## src/rtl/gal_downcounter.sv

```systemverilog
// rtl/gal_downcounter.sv - loadable down-counter with borrow pulse and one-shot/periodic reload
//
// Purpose:
//   Counts down from a loaded value and emits a one-cycle borrow pulse on the
//   terminal edge, where Q steps from 1 to the next value. In periodic mode the
//   count is refilled from a reload register on that edge. In one-shot mode the
//   count parks at zero.
//
// Ports:
//   i_clock    rising-edge clock for all state
//   i_reset    synchronous active-high reset, overrides every other input
//   i_load     copy i_d into the count and the reload register
//   i_clear    zero the count and stop; the reload register is kept
//   i_hold     freeze count and state for this edge
//   i_periodic 1 = auto-reload on terminal count, 0 = one-shot
//   i_d        load value
//   o_q        registered count
//   o_borrow   registered one-cycle terminal-count pulse
//   o_busy     registered, high while counting (RUN)

module gal_downcounter #(
  parameter int WIDTH = 4
) (
  input  logic             i_clock,
  input  logic             i_reset,
  input  logic             i_load,
  input  logic             i_clear,
  input  logic             i_hold,
  input  logic             i_periodic,
  input  logic [WIDTH-1:0] i_d,
  output logic [WIDTH-1:0] o_q,
  output logic             o_borrow,
  output logic             o_busy
);

  typedef enum logic {
    ST_IDLE = 1'b0,
    ST_RUN  = 1'b1
  } state_t;

  state_t           r_state;
  logic [WIDTH-1:0] r_q;
  logic [WIDTH-1:0] r_reload;
  logic             r_borrow;
  logic             r_busy;

  logic             w_q_is_one;
  logic             w_q_is_zero;
  logic             w_d_nonzero;
  logic [WIDTH-1:0] w_q_dec;

  assign w_q_is_one  = (r_q == WIDTH'(1));
  assign w_q_is_zero = (r_q == '0);
  assign w_d_nonzero = (i_d != '0);
  assign w_q_dec     = r_q - WIDTH'(1);

  // Busy is kept as its own flop, updated alongside the state, so the output
  // is a direct register rather than a decode of the state encoding.
  always_ff @(posedge i_clock) begin
    if (i_reset) begin
      r_state  <= ST_IDLE;
      r_q      <= '0;
      r_reload <= '0;
      r_borrow <= 1'b0;
      r_busy   <= 1'b0;
    end else if (i_load) begin
      r_q      <= i_d;
      r_reload <= i_d;
      r_borrow <= 1'b0;
      // Loading zero leaves nothing to count, so the counter stays idle.
      r_state  <= w_d_nonzero ? ST_RUN : ST_IDLE;
      r_busy   <= w_d_nonzero;
    end else if (i_clear) begin
      r_q      <= '0;
      r_state  <= ST_IDLE;
      r_busy   <= 1'b0;
      r_borrow <= 1'b0;
    end else if (i_hold) begin
      // A held terminal edge is deferred, not lost: Q stays at 1 and the
      // borrow fires on the next un-held edge.
      r_borrow <= 1'b0;
    end else begin
      case (r_state)
        ST_IDLE: begin
          r_borrow <= 1'b0;
        end
        ST_RUN: begin
          if (w_q_is_zero) begin
            // Unreachable in normal operation; recover to a clean idle.
            r_q      <= '0;
            r_state  <= ST_IDLE;
            r_busy   <= 1'b0;
            r_borrow <= 1'b0;
          end else if (w_q_is_one) begin
            r_borrow <= 1'b1;
            if (i_periodic) begin
              r_q <= r_reload;
            end else begin
              r_q     <= '0;
              r_state <= ST_IDLE;
              r_busy  <= 1'b0;
            end
          end else begin
            r_q      <= w_q_dec;
            r_borrow <= 1'b0;
          end
        end
        default: begin
          r_q      <= '0;
          r_state  <= ST_IDLE;
          r_busy   <= 1'b0;
          r_borrow <= 1'b0;
        end
      endcase
    end
  end

  assign o_q      = r_q;
  assign o_borrow = r_borrow;
  assign o_busy   = r_busy;

endmodule

```

## config.mk

```make
export PLATFORM = asap7
export DESIGN_NAME = gal_downcounter
export DESIGN_NICKNAME = d
export VERILOG_FILES = /design/src/rtl/gal_downcounter.sv
export SDC_FILE = /design/constraint.sdc
export NUM_CORES = 1
export LEC_CHECK = 0
export ABC_AREA = 1
export BUFFER_PORTS_ARGS = -buffer_cell BUFx2_ASAP7_75t_R
export CORE_ASPECT_RATIO = 1.4
export CORE_UTILIZATION = 30
export CORNER = BC
export DETAILED_ROUTE_END_ITERATION = 16
export SETUP_SLACK_MARGIN = 40.0
export SLEW_MARGIN = 0
export SYNTH_ARGS = -nofsm -noshare
export SYNTH_HDL_FRONTEND = slang
export SYNTH_SLANG_ARGS = --single-unit
```

## constraint.sdc

```tcl
# times in ps, capacitances in fF
create_clock -name i_clock -period 180 [get_ports i_clock]
set_input_delay 18 -clock i_clock [delete_from_list [all_inputs] [get_ports i_clock]]
set_output_delay 18 -clock i_clock [all_outputs]
set_load 1 [all_outputs]
```

* Word-level counts from Yosys, hierarchy flattened *
Cells that the tools add are included.

storage, ports and cells
  register bits = 11
  bits in latches = 0
  bits in writable memories = 0
  ROM bits = 0
  input bits = 10
  output and inout port bits = 6
  memories kept = 0

operators by class
  $add $sub $neg = 1
  $mul = 0
  div/mod/pow operators = 0
  order comparisons = 0
  equal/unequal tests = 3
  shift-type cells = 0
  multiplexer cells = 25
  bitwise logic cells = 1
  reduce and logical (&&, ||, !) cells = 7

operators by type and width
  kind                 number
  $mux 4               7
  $mux 1               17
  $reduce_bool 4->1    2
  $eq 4x1->1 const B   1
  $logic_not 4->1      1
  $ne 4x3->1 const B   1
  $reduce_and 4->1     1
  $reduce_or 4->1      1
  $sub 4x1->4 const B  1
  $ne 3x3->1 const B   1
  $reduce_bool 3->1    1
  $pmux 1 s2           1
  $reduce_and 2->1     1
  $not 1->1            1

* Logic depth before layout (Yosys ltp) *
Gate-level depths: netlist of the first run.

  depth after elaboration = 7
  mapped depth = 6
  gate-level depth less buffers = 6

* Worst setup path after synthesis of the first run *
OpenSTA, ideal clock, no wires.

  path type = register to register
  start = register r_q[0], in the netlist o_q[0]
  end = register r_q[0], in the netlist o_q[0]
  setup time = 15.3 ps
  data arrival time = 124.4 ps
  path slack = 40.3 ps
  cell stages (with the launch flop) = 7
  buffers on the path = 0
  clock period less this slack = 139.7 ps
  path through = DFFHQNx1 > INVx3 > NAND2x1 > INVx1 > AND3x1 > OAI21x1 > AOI21x1

between the ends
  word-level cells in the longest chain between the ends = 7
  elaborated cells on any way between the ends = 9
  those cells by class = 1 x add/sub; 1 x eq/ne; 6 x mux; 1 x reduce/logical

ends and longest elaborated chain
  element                                           line    RTL
  start: declaration                                42      logic [WIDTH-1:0] r_q;
  start signal: assignment                          67      r_q <= i_d;
  start signal: assignment                          97      r_q <= r_reload;
  start signal: assignment                          104     r_q <= w_q_dec;
  $sub 4x1->4 / $eq 4x1->1 (equally long branches)  55, 52
  $mux 4                                            94      end else if (w_q_is_one) begin
  $mux 4 (*)                                        88      if (w_q_is_zero) begin
  $mux 4 (*)                                        83      case (r_state)
  $mux 4 (*)                                        78      end else if (i_hold) begin
  $mux 4 (*)                                        73      end else if (i_clear) begin
  $mux 4 (*)                                        66      end else if (i_load) begin

Every way passes the cells marked *; elsewhere a longest branch is shown, timed or not. The select of a mux whose other input is x is not followed.
A chain may end at the register's enable or synchronous reset.

* Final worst setup path of the first run *
  start = register r_q[0], in the netlist o_q[0]
  end = register r_busy, in the netlist o_busy

between the ends
  word-level cells in the longest chain between the ends = 6
  elaborated cells on any way between the ends = 10
  those cells by class = 2 x eq/ne; 5 x mux; 3 x reduce/logical

ends and longest elaborated chain
  element                 line  RTL
  $logic_not 4->1         53    assign w_q_is_zero = (r_q == '0);
  $mux 1                  88
  $mux 1                  83
  $mux 1                  78
  $mux 1                  73
  $mux 1                  66
  end signal: assignment  72    r_busy <= w_d_nonzero;
  end: declaration        45    logic r_busy;

Parallel ways exist; a longest one is shown, timed or not. The select of a mux whose other input is x is not followed.

==> out/summary.txt, run 1 <==
outcome = complete, no violations
M4 wire length = 16 um
critical path endpoint category = register
Overall Power = 227 uW
I/O pin cnt = 16
number of remaining DRC errors = 0
Rows = 25
Final #Nets = 114
FF+latch count, synth = 11
post-route ant nets = 0
Die Y = 8.85 um
post-DP HPWL = 151 um
CTS root buf = BUFx2
max_cap viols = 0
crit path max fanout = 4
hold path startpoint = i_d[1]
Slew Viols, Final = 0
WHS = 3.91 ps
register area share after synthesis = 0.319
TritonCTS clock tree = built
Reg clk slew, reported paths = 15 ps
M3 wire length = 87 um
starting density of the core = 0.307
number of hold buffers added after CTS = 0
Worst-Margin Slew = 41.4 ps
worst vdd ir = 3.06 mV
post-synthesis cell type count = 23
largest net degree at the start of global routing = 11
fin crit share = 0.743
clock latency on the worst-skew pair = 30 ps
critical path class = reg2reg
grt ovf = 0
Worst Hold Class = in2reg
Worst Path Arrival = 154 ps
fmax = 7.48 GHz
Critical Path RT = 200 ps
I/O Buffers = 15
Util after Layout = 0.391
RSZ-0062 raised after global routing = no
area of placed instances = 12.4 um2
final wirelength = 171 um
Startpoint Class = register
first-pass GRT wire length = 300 um
post-layout minimum cycle time = 134 ps
DRT iter0 DRCs = 5
Pre-antenna DRT Iters = 2
Cell Pwr Density = 17700 nW/um2
via/cell ratio = 4.44
Critical Path Start = o_q[0]
post-layout instance area = 12.8 um2
setup TNS after final layout = 0 ps
final clock skew = 1.93 ps
CTS sink cnt = 11
Die X = 6.89 um
share of post-route cells with drive strength above 1 = 0.369
overall routing resource usage = 0.0386
Die ar. = 61.0 um2
syn_area_per_cell = 0.120 um2
Pleak = 7.17 nW
Inserted Diodes = 0
fillcell total = 179
Num CTS Buffers = 3
CTS H-Tree Depth = 1
wl on M2 = 62 um
GP Congestion = 0.518
Rel. slew slack = 0.871
Syn Inst Count = 84
post-synth net total = 94
final setup fails = 0
DR WL/cell = 1.12 um
Yosys warning count = 1
Final Hold Fails = 0
Layout area overhead = 27.5%
core area = 32.8 um2
Post-Syn Area = 10.1 um2
vias in the first global route = 748
vias = 679
reg2reg start = o_q[0]
Clock Tree Buf Depth = 2
[final timing paths]
path                                     to  depth (start not counted)  slack [ps]
worst min register to register       o_busy                          3          48
worst max-delay path                 o_busy                          5          46
worst max register to register       o_busy                          5          46
worst min-delay path            r_reload[1]                          3           4
[metrics by stage]
step           worst slack (ps)  cells
3_3_place_gp               33.1    148
6_report                   46.3    153
4_1_cts                    45.1    153
2_1_floorplan              40.3     84
5_1_grt                    40.6    153
3_5_place_dp               31.1    148
[registers in the layout (all words and copies together) (netlist names)]
name      cells
o_borrow      1
o_busy        1
o_q           4
r_reload      4
r_state       1
[where the power goes]
part / switching (mW) / internal (mW)
logic: 0.0342 / 0.0264
clock network: 0.0326 / 0.0295
registers: 0.00553 / 0.0987
total: 0.0724 / 0.155
[kinds of logic after synthesis]
family / synth area share
compound gates: 0.261
xor+xnor: 0.0159
buf+inv: 0.0957
flops: 0.319
simple gates: 0.309
[Yosys cell counts, drive strengths merged]
cell / instances / area, um2
BUF: 2 / 0.262
OAI21: 7 / 0.816
INV: 14 / 0.700
NOR3: 1 / 0.160
OR2: 4 / 0.437
OA21: 2 / 0.204
OR3: 1 / 0.0875
NAND2: 11 / 1.02
AND5: 1 / 0.117
XOR2: 1 / 0.160
AND3: 3 / 0.262
AOI21: 10 / 1.17
AND2: 4 / 0.350
AO21: 5 / 0.437
DFFHQN: 11 / 3.21
NOR2: 7 / 0.671
[worst max-delay path: stages (launching register included)]
cell and delay (ps):
DFFHQNx2 49, NAND2x1 20, OAI21x1 20, OAI21x1 16
NAND2x1 9, AOI21x1 9
[layer usage]
layer	part of all wire	vias up	GRT usage
M1	-	305	-
M2	0.36	343	0.0684
M3	0.51	23	0.0820
M4	0.094	8	0.0228
M5	0.029	0	0.0138
M6	0	0	0
M7	0	-	0
[placed cells by master, fill, tap and decap left out]
| cell type | n |
|---|---|
| OR2x4 | 3 |
| INVx3 | 1 |
| DFFHQNx1 | 10 |
| NAND2x1 | 10 |
| OR2x2 | 1 |
| AO21x1 | 5 |
| XOR2x2 | 1 |
| AND2x2 | 4 |
| AND3x1 | 3 |
| NAND2x2 | 1 |
| NOR2x2 | 1 |
| AOI21x1 | 10 |
| NOR2x1 | 6 |
| BUFx3 | 2 |
| OA21x2 | 2 |
| INVx2 | 1 |
| BUFx2 | 19 |
| OR3x1 | 1 |
| INVx1 | 11 |
| NOR3x1 | 1 |
| INVx4 | 1 |
| OAI21x1 | 7 |
| DFFHQNx2 | 1 |
| AND5x1 | 1 |
[layout make-up]
class	instances	area, um2	area share
multi-input combinational	57	5.89	0.459
sequential	11	3.22	0.251
timing repair buffer	17	1.27	0.0989
clock buffer	4	0.292	0.0227
inverter	14	0.700	0.0545
tap	50	1.46	0.114
[timing repair]
item                       in CTS  in global routing
setup buffers                   1                  0
resized for setup               1                  0
setup endpoints to repair       6                  0
(Power assumes the default switching activity.)
==> run 2: changes to the inputs <==
Settings changed: ABC_AREA 1 to 0.
Clock period 180 ps to 133 ps, I/O delays scaled along.
==> run 2 against run 1 <==
Compared with the run above:
- the run now ends with setup timing unresolved
- clock-buffer cell count stayed put
- synthesized area is 3.0% lower
- final area is 5.0% higher
- sequential cell count stayed put
- critical path type is now reg2out
- critical endpoint is now o_q[1]
- highest routed layer unchanged
==> out/summary.txt, run 2 <==
outcome = finished, violations left
violated checks = setup timing
Critical Path RT = 120 ps
Async SR Flop Fraction = 0
commonest non-fill, non-tap cell in the layout = BUFx3
post-synthesis cell type count = 23
Worst Hold End = o_busy
cell internal pwr = 229 uW
Top FF cell, synth = DFFHQNx1
sequential power share = 0.437
Hold Crit Depth = 3
number of remaining DRC errors = 0
Bufs and invs on worst path = 4
Worst R2R Path Depth = 5
grt ovf = 0
number of hold buffers added after CTS = 0
Critical Path Start = o_q[1]
share of post-route cells with drive strength above 1 = 0.514
WHS = 5.90 ps
Logic pwr share = 0.302
TritonCTS clock tree = built
final wirelength = 214 um
starting density of the core = 0.317
fmax = 7.04 GHz
Area contributors post-synth = DFFHQNx1, OA211x2, AO21x1, INVx1, NAND2x1
FF+latch count, synth = 11
worst vdd ir = 6.90 mV
NetSw = 98.7 uW
crit path max fanout = 5
RSZ-0062 raised after global routing = yes
top-count cell post-synth = INVx1
vias = 828
r2r setup slk = -7 ps
Die Y = 8.75 um
Critical Path Max Stage Delay = 48 ps
Post-Syn Area = 9.75 um2
largest area contributor in the netlist = DFFHQNx1
CTS H-Tree Depth = 1
Worst-Margin Slew = 45.6 ps
Reg clk slew, reported paths = 16 ps
first-pass GRT wire length = 350 um
Pleak = 8.36 nW
vias in the first global route = 816
Inserted Diodes = 0
Num CTS Buffers = 3
most used cell, CP = BUFx3
post-route ant nets = 0
CTS root buf = BUFx2
Yosys warning count = 1
final clock skew = 1.61 ps
GP Congestion = 0.484
worst-path cell chain = BUFx3 > INVx2 > BUFx3 > BUFx3
Die ar. = 59.6 um2
crit path setup slack, layout = -9.03 ps
Slew Viols, Final = 0
CTS sink cnt = 11
Die X = 6.82 um
core area = 30.8 um2
Layout area overhead = 38.1%
switch share = 0.301
post-synth net total = 94
Syn Inst Count = 84
Worst path slowest cell = DFFHQNx1
critical path class = reg2out
I/O Buffers = 15
overall routing resource usage = 0.0485
register area share after synthesis = 0.329
reg2reg start = o_q[1]
I/O pin cnt = 16
Rows = 24
Worst Hold Class = in2reg
post-DP HPWL = 164 um
final setup fails = 8
Yosys top cell area share = 0.329
Synth top cells by count = INVx1, DFFHQNx1, AO21x1, NAND2x1, OA211x2
Pre-antenna DRT Iters = 2
Clock Power Share = 0.261
Top delay family on crit path = buffers and inverters
Final #Nets = 122
Rel. slew slack = 0.858
Cell Pwr Density = 24300 nW/um2
hold path startpoint = i_reset
clock latency on the worst-skew pair = 30 ps
max_cap viols = 0
Clock Tree Buf Depth = 2
via/cell ratio = 5.21
most frequent cells in the layout = BUFx3, BUFx2, INVx1
Worst Path Arrival = 129 ps
setup TNS after final layout = -35.8 ps
critical path endpoint category = output pin
Startpoint Class = register
largest net degree at the start of global routing = 14
post-layout minimum cycle time = 142 ps
pre-CTS setup slack = -7.95 ps
fin crit share = 1.07
Final Hold Fails = 0
DRT iter0 DRCs = 20
DR WL/cell = 1.35 um
syn_area_per_cell = 0.116 um2
r2r endpoint = r_state
run 2: how the worst max path moves through the flow:
| stage | depth (start not counted) | to | slack [ps] |
|---|---|---|---|
| 2_1_floorplan | 4 | o_q[3] | 0.03 |
| 3_3_place_gp | 4 | o_q[0] | -6 |
| 3_5_place_dp | 4 | r_state | -8 |
| 4_1_cts | 4 | o_q[1] | -9 |
| 5_1_grt | 4 | o_q[1] | -13 |
| 6_report | 4 | o_q[1] | -9 |
run 2: tightest hold or removal path, delay by kind of cell:
family | cells | cell delay, ps
AOI/OAI and AO/OA | 1 | 15
buffers and inverters | 1 | 13
and+or+nand+nor | 1 | 7
run 2: layout make-up:
type,count,area [um2]
Multi-Input combinational cell,53,5.41
Inverter,16,0.773
Fill cell,163,17.3
Sequential cell,11,3.25
Timing Repair Buffer,27,2.35
Clock buffer,4,0.292
Tap cell,48,1.40
run 2: what timing repair did:
action,4_1_cts,5_1_grt
setup endpoints to repair,13,13
resized for setup,11,1
pin swaps,10,3
setup buffers,2,3
run 2: kinds of logic after synthesis:
group | after synthesis | synth area share
AOI/OAI and AO/OA | 21 | 0.232
buffers and inverters | 20 | 0.129
DFF | 11 | 0.329
and+or+nand+nor | 32 | 0.311
run 2: routing by layer:
metal | track usage | vias to the layer above | routed length (um)
M6 | 0 | 0 | 0
M4 | 0.0178 | 14 | 14
M2 | 0.0931 | 432 | 76
M7 | 0 | - | 0
M3 | 0.0951 | 40 | 109
M5 | 0.0307 | 0 | 14
M1 | - | 342 | -
run 2: power by group through the flow:
stage,clock (mW),sequential [mW],combinational [mW]
3_5_place_dp,0,0.147,0.0850
4_1_cts,0.0858,0.143,0.0944
2_1_floorplan,0,0.145,0.0631
3_3_place_gp,0,0.147,0.0851
6_report,0.0854,0.143,0.0990
5_1_grt,0.0904,0.143,0.103
run 2: per-stage QoR:
| stage | area, um2 | cells | total power [mW] | util |
|---|---|---|---|---|
| 2_1_floorplan | 9.78 | 84 | 0.208 | - |
| 3_3_place_gp | 12.4 | 150 | 0.232 | 0.403 |
| 3_5_place_dp | 12.4 | 150 | 0.232 | 0.403 |
| 4_1_cts | 13.2 | 156 | 0.323 | 0.429 |
| 5_1_grt | 13.5 | 159 | 0.337 | 0.438 |
| 6_report | 13.5 | 159 | 0.328 | 0.438 |
==> run 3: changes to the inputs <==
Settings changed: PLACE_DENSITY from default to 0.48.
==> run 3 against run 2 <==
Compared with the run above:
- the flow still finishes with violations (setup timing)
- first-iteration DRC count shrank 65%
- final area decreased by 1.4%
- clock-buffer cell count stayed put
==> out/summary.txt, run 3 (synthesis results as in run 2) <==
grt ovf = 0
CP Capture Point = o_q[1]
Critical Path Start = o_q[1]
clock latency on the worst-skew pair = 30 ps
violated checks = setup timing
commonest non-fill, non-tap cell in the layout = BUFx3
Slew Viols, Final = 0
vias in the first global route = 803
Reg clk slew, reported paths = 17 ps
post-route ant nets = 0
Inserted Diodes = 0
outcome = finished, violations left
fillcell total = 190
first-pass GRT wire length = 353 um
Final #Nets = 122
RSZ-0062 raised after global routing = yes
Pleak = 8.12 nW
Worst R2R Path Depth = 5
crit path setup slack, layout = -7.15 ps
max_cap viols = 0
r2r endpoint = o_q[3]
DR WL/cell = 1.35 um
Rel. slew slack = 0.865
register area = 3.25 um2
Worst-Margin Slew = 43.2 ps
reg2reg start = o_q[1]
I/O pin cnt = 16
number of hold buffers added after CTS = 0
Pre-antenna DRT Iters = 2
area of placed instances = 12.5 um2
via/cell ratio = 5.11
Worst Hold Class = in2reg
Num CTS Buffers = 3
CTS sink cnt = 11
I/O Buffers = 15
critical path class = reg2out
final clock skew = 2.11 ps
Final Hold Fails = 0
largest net degree at the start of global routing = 12
Die Y = 8.75 um
CTS root buf = BUFx2
final setup fails = 7
Worst Path Arrival = 127 ps
overall routing resource usage = 0.0479
Clock Tree Buf Depth = 2
crit path max fanout = 5
fin crit share = 1.05
Die X = 6.82 um
worst vdd ir = 4.34 mV
vias = 813
GP Congestion = 0.487
post-DP HPWL = 173 um
Startpoint Class = register
share of post-route cells with drive strength above 1 = 0.505
fmax = 7.14 GHz
Rows = 24
post-layout minimum cycle time = 140 ps
number of remaining DRC errors = 0
Cell Pwr Density = 24300 nW/um2
core area = 30.8 um2
Util after Layout = 0.431
post-layout instance area = 13.3 um2
most frequent cells in the layout = BUFx3, BUFx2, INVx1
final wirelength = 215 um
Critical Path RT = 120 ps
starting density of the core = 0.317
Layout area overhead = 36.2%
r2r setup slk = -6 ps
DRT iter0 DRCs = 7
CTS H-Tree Depth = 1
Die ar. = 59.6 um2
multi-input logic area = 5.35 um2
WHS = 6.76 ps
TritonCTS clock tree = built
critical path endpoint category = output pin
[run 3: repair_timing]
| action | CTS | global route |
|---|---|---|
| pin swaps | 5 | 1 |
| gates resized for setup | 10 | 0 |
| setup buffers | 4 | 0 |
| endpoints found under the setup margin | 13 | 13 |
[run 3: final cells by class]
cell class	instances	share of cell area
inverters	16	0.0571
multi-input cells	53	0.403
flip-flops and latches	11	0.245
repair buffers	27	0.168
well taps	48	0.105
clock buffers	4	0.0220
[run 3: through the flow]
| stage | setup TNS, ps | total power [mW] | worst slack, ps | std cells |
|---|---|---|---|---|
| floorplan | 0 | 0.208 | 0.0341 | 84 |
| global placement | -28.5 | 0.233 | -7.79 | 151 |
| detailed placement | -28.2 | 0.233 | -8.18 | 151 |
| CTS | -20.3 | 0.324 | -6.61 | 159 |
| global route | -42.5 | 0.331 | -9.59 | 159 |
| finish | -25.8 | 0.322 | -7.15 | 159 |
[run 3: worst min-delay path by stage]
stage	startpoint	end	slack, ps	depth (start not counted)
6_report	i_reset	o_busy	7	3
5_1_grt	i_reset	o_busy	7	3
4_1_cts	i_reset	o_busy	7	3
3_5_place_dp	i_reset	o_busy	40	3
3_3_place_gp	i_reset	o_busy	39	3
2_1_floorplan	i_reset	o_busy	22	2
[run 3: report_power, final]
group | internal [mW] | switching [mW]
clock network | 0.0399 | 0.0445
logic | 0.0523 | 0.0428
registers | 0.134 | 0.00836
[run 3: critical path, cell delays in order, from the launching register on]
cell and delay, ps:
DFFHQNx1 48, BUFx3 18, INVx2 5, BUFx3 13, BUFx3 12
[run 3: layer usage]
layer	wire, um	global-route usage	up-vias
M3	108	0.0956	25
M7	0	0	-
M1	-	-	342
M2	85	0.0995	434
M4	12	0.0178	12
M5	9	0.0202	0
M6	0	0	0
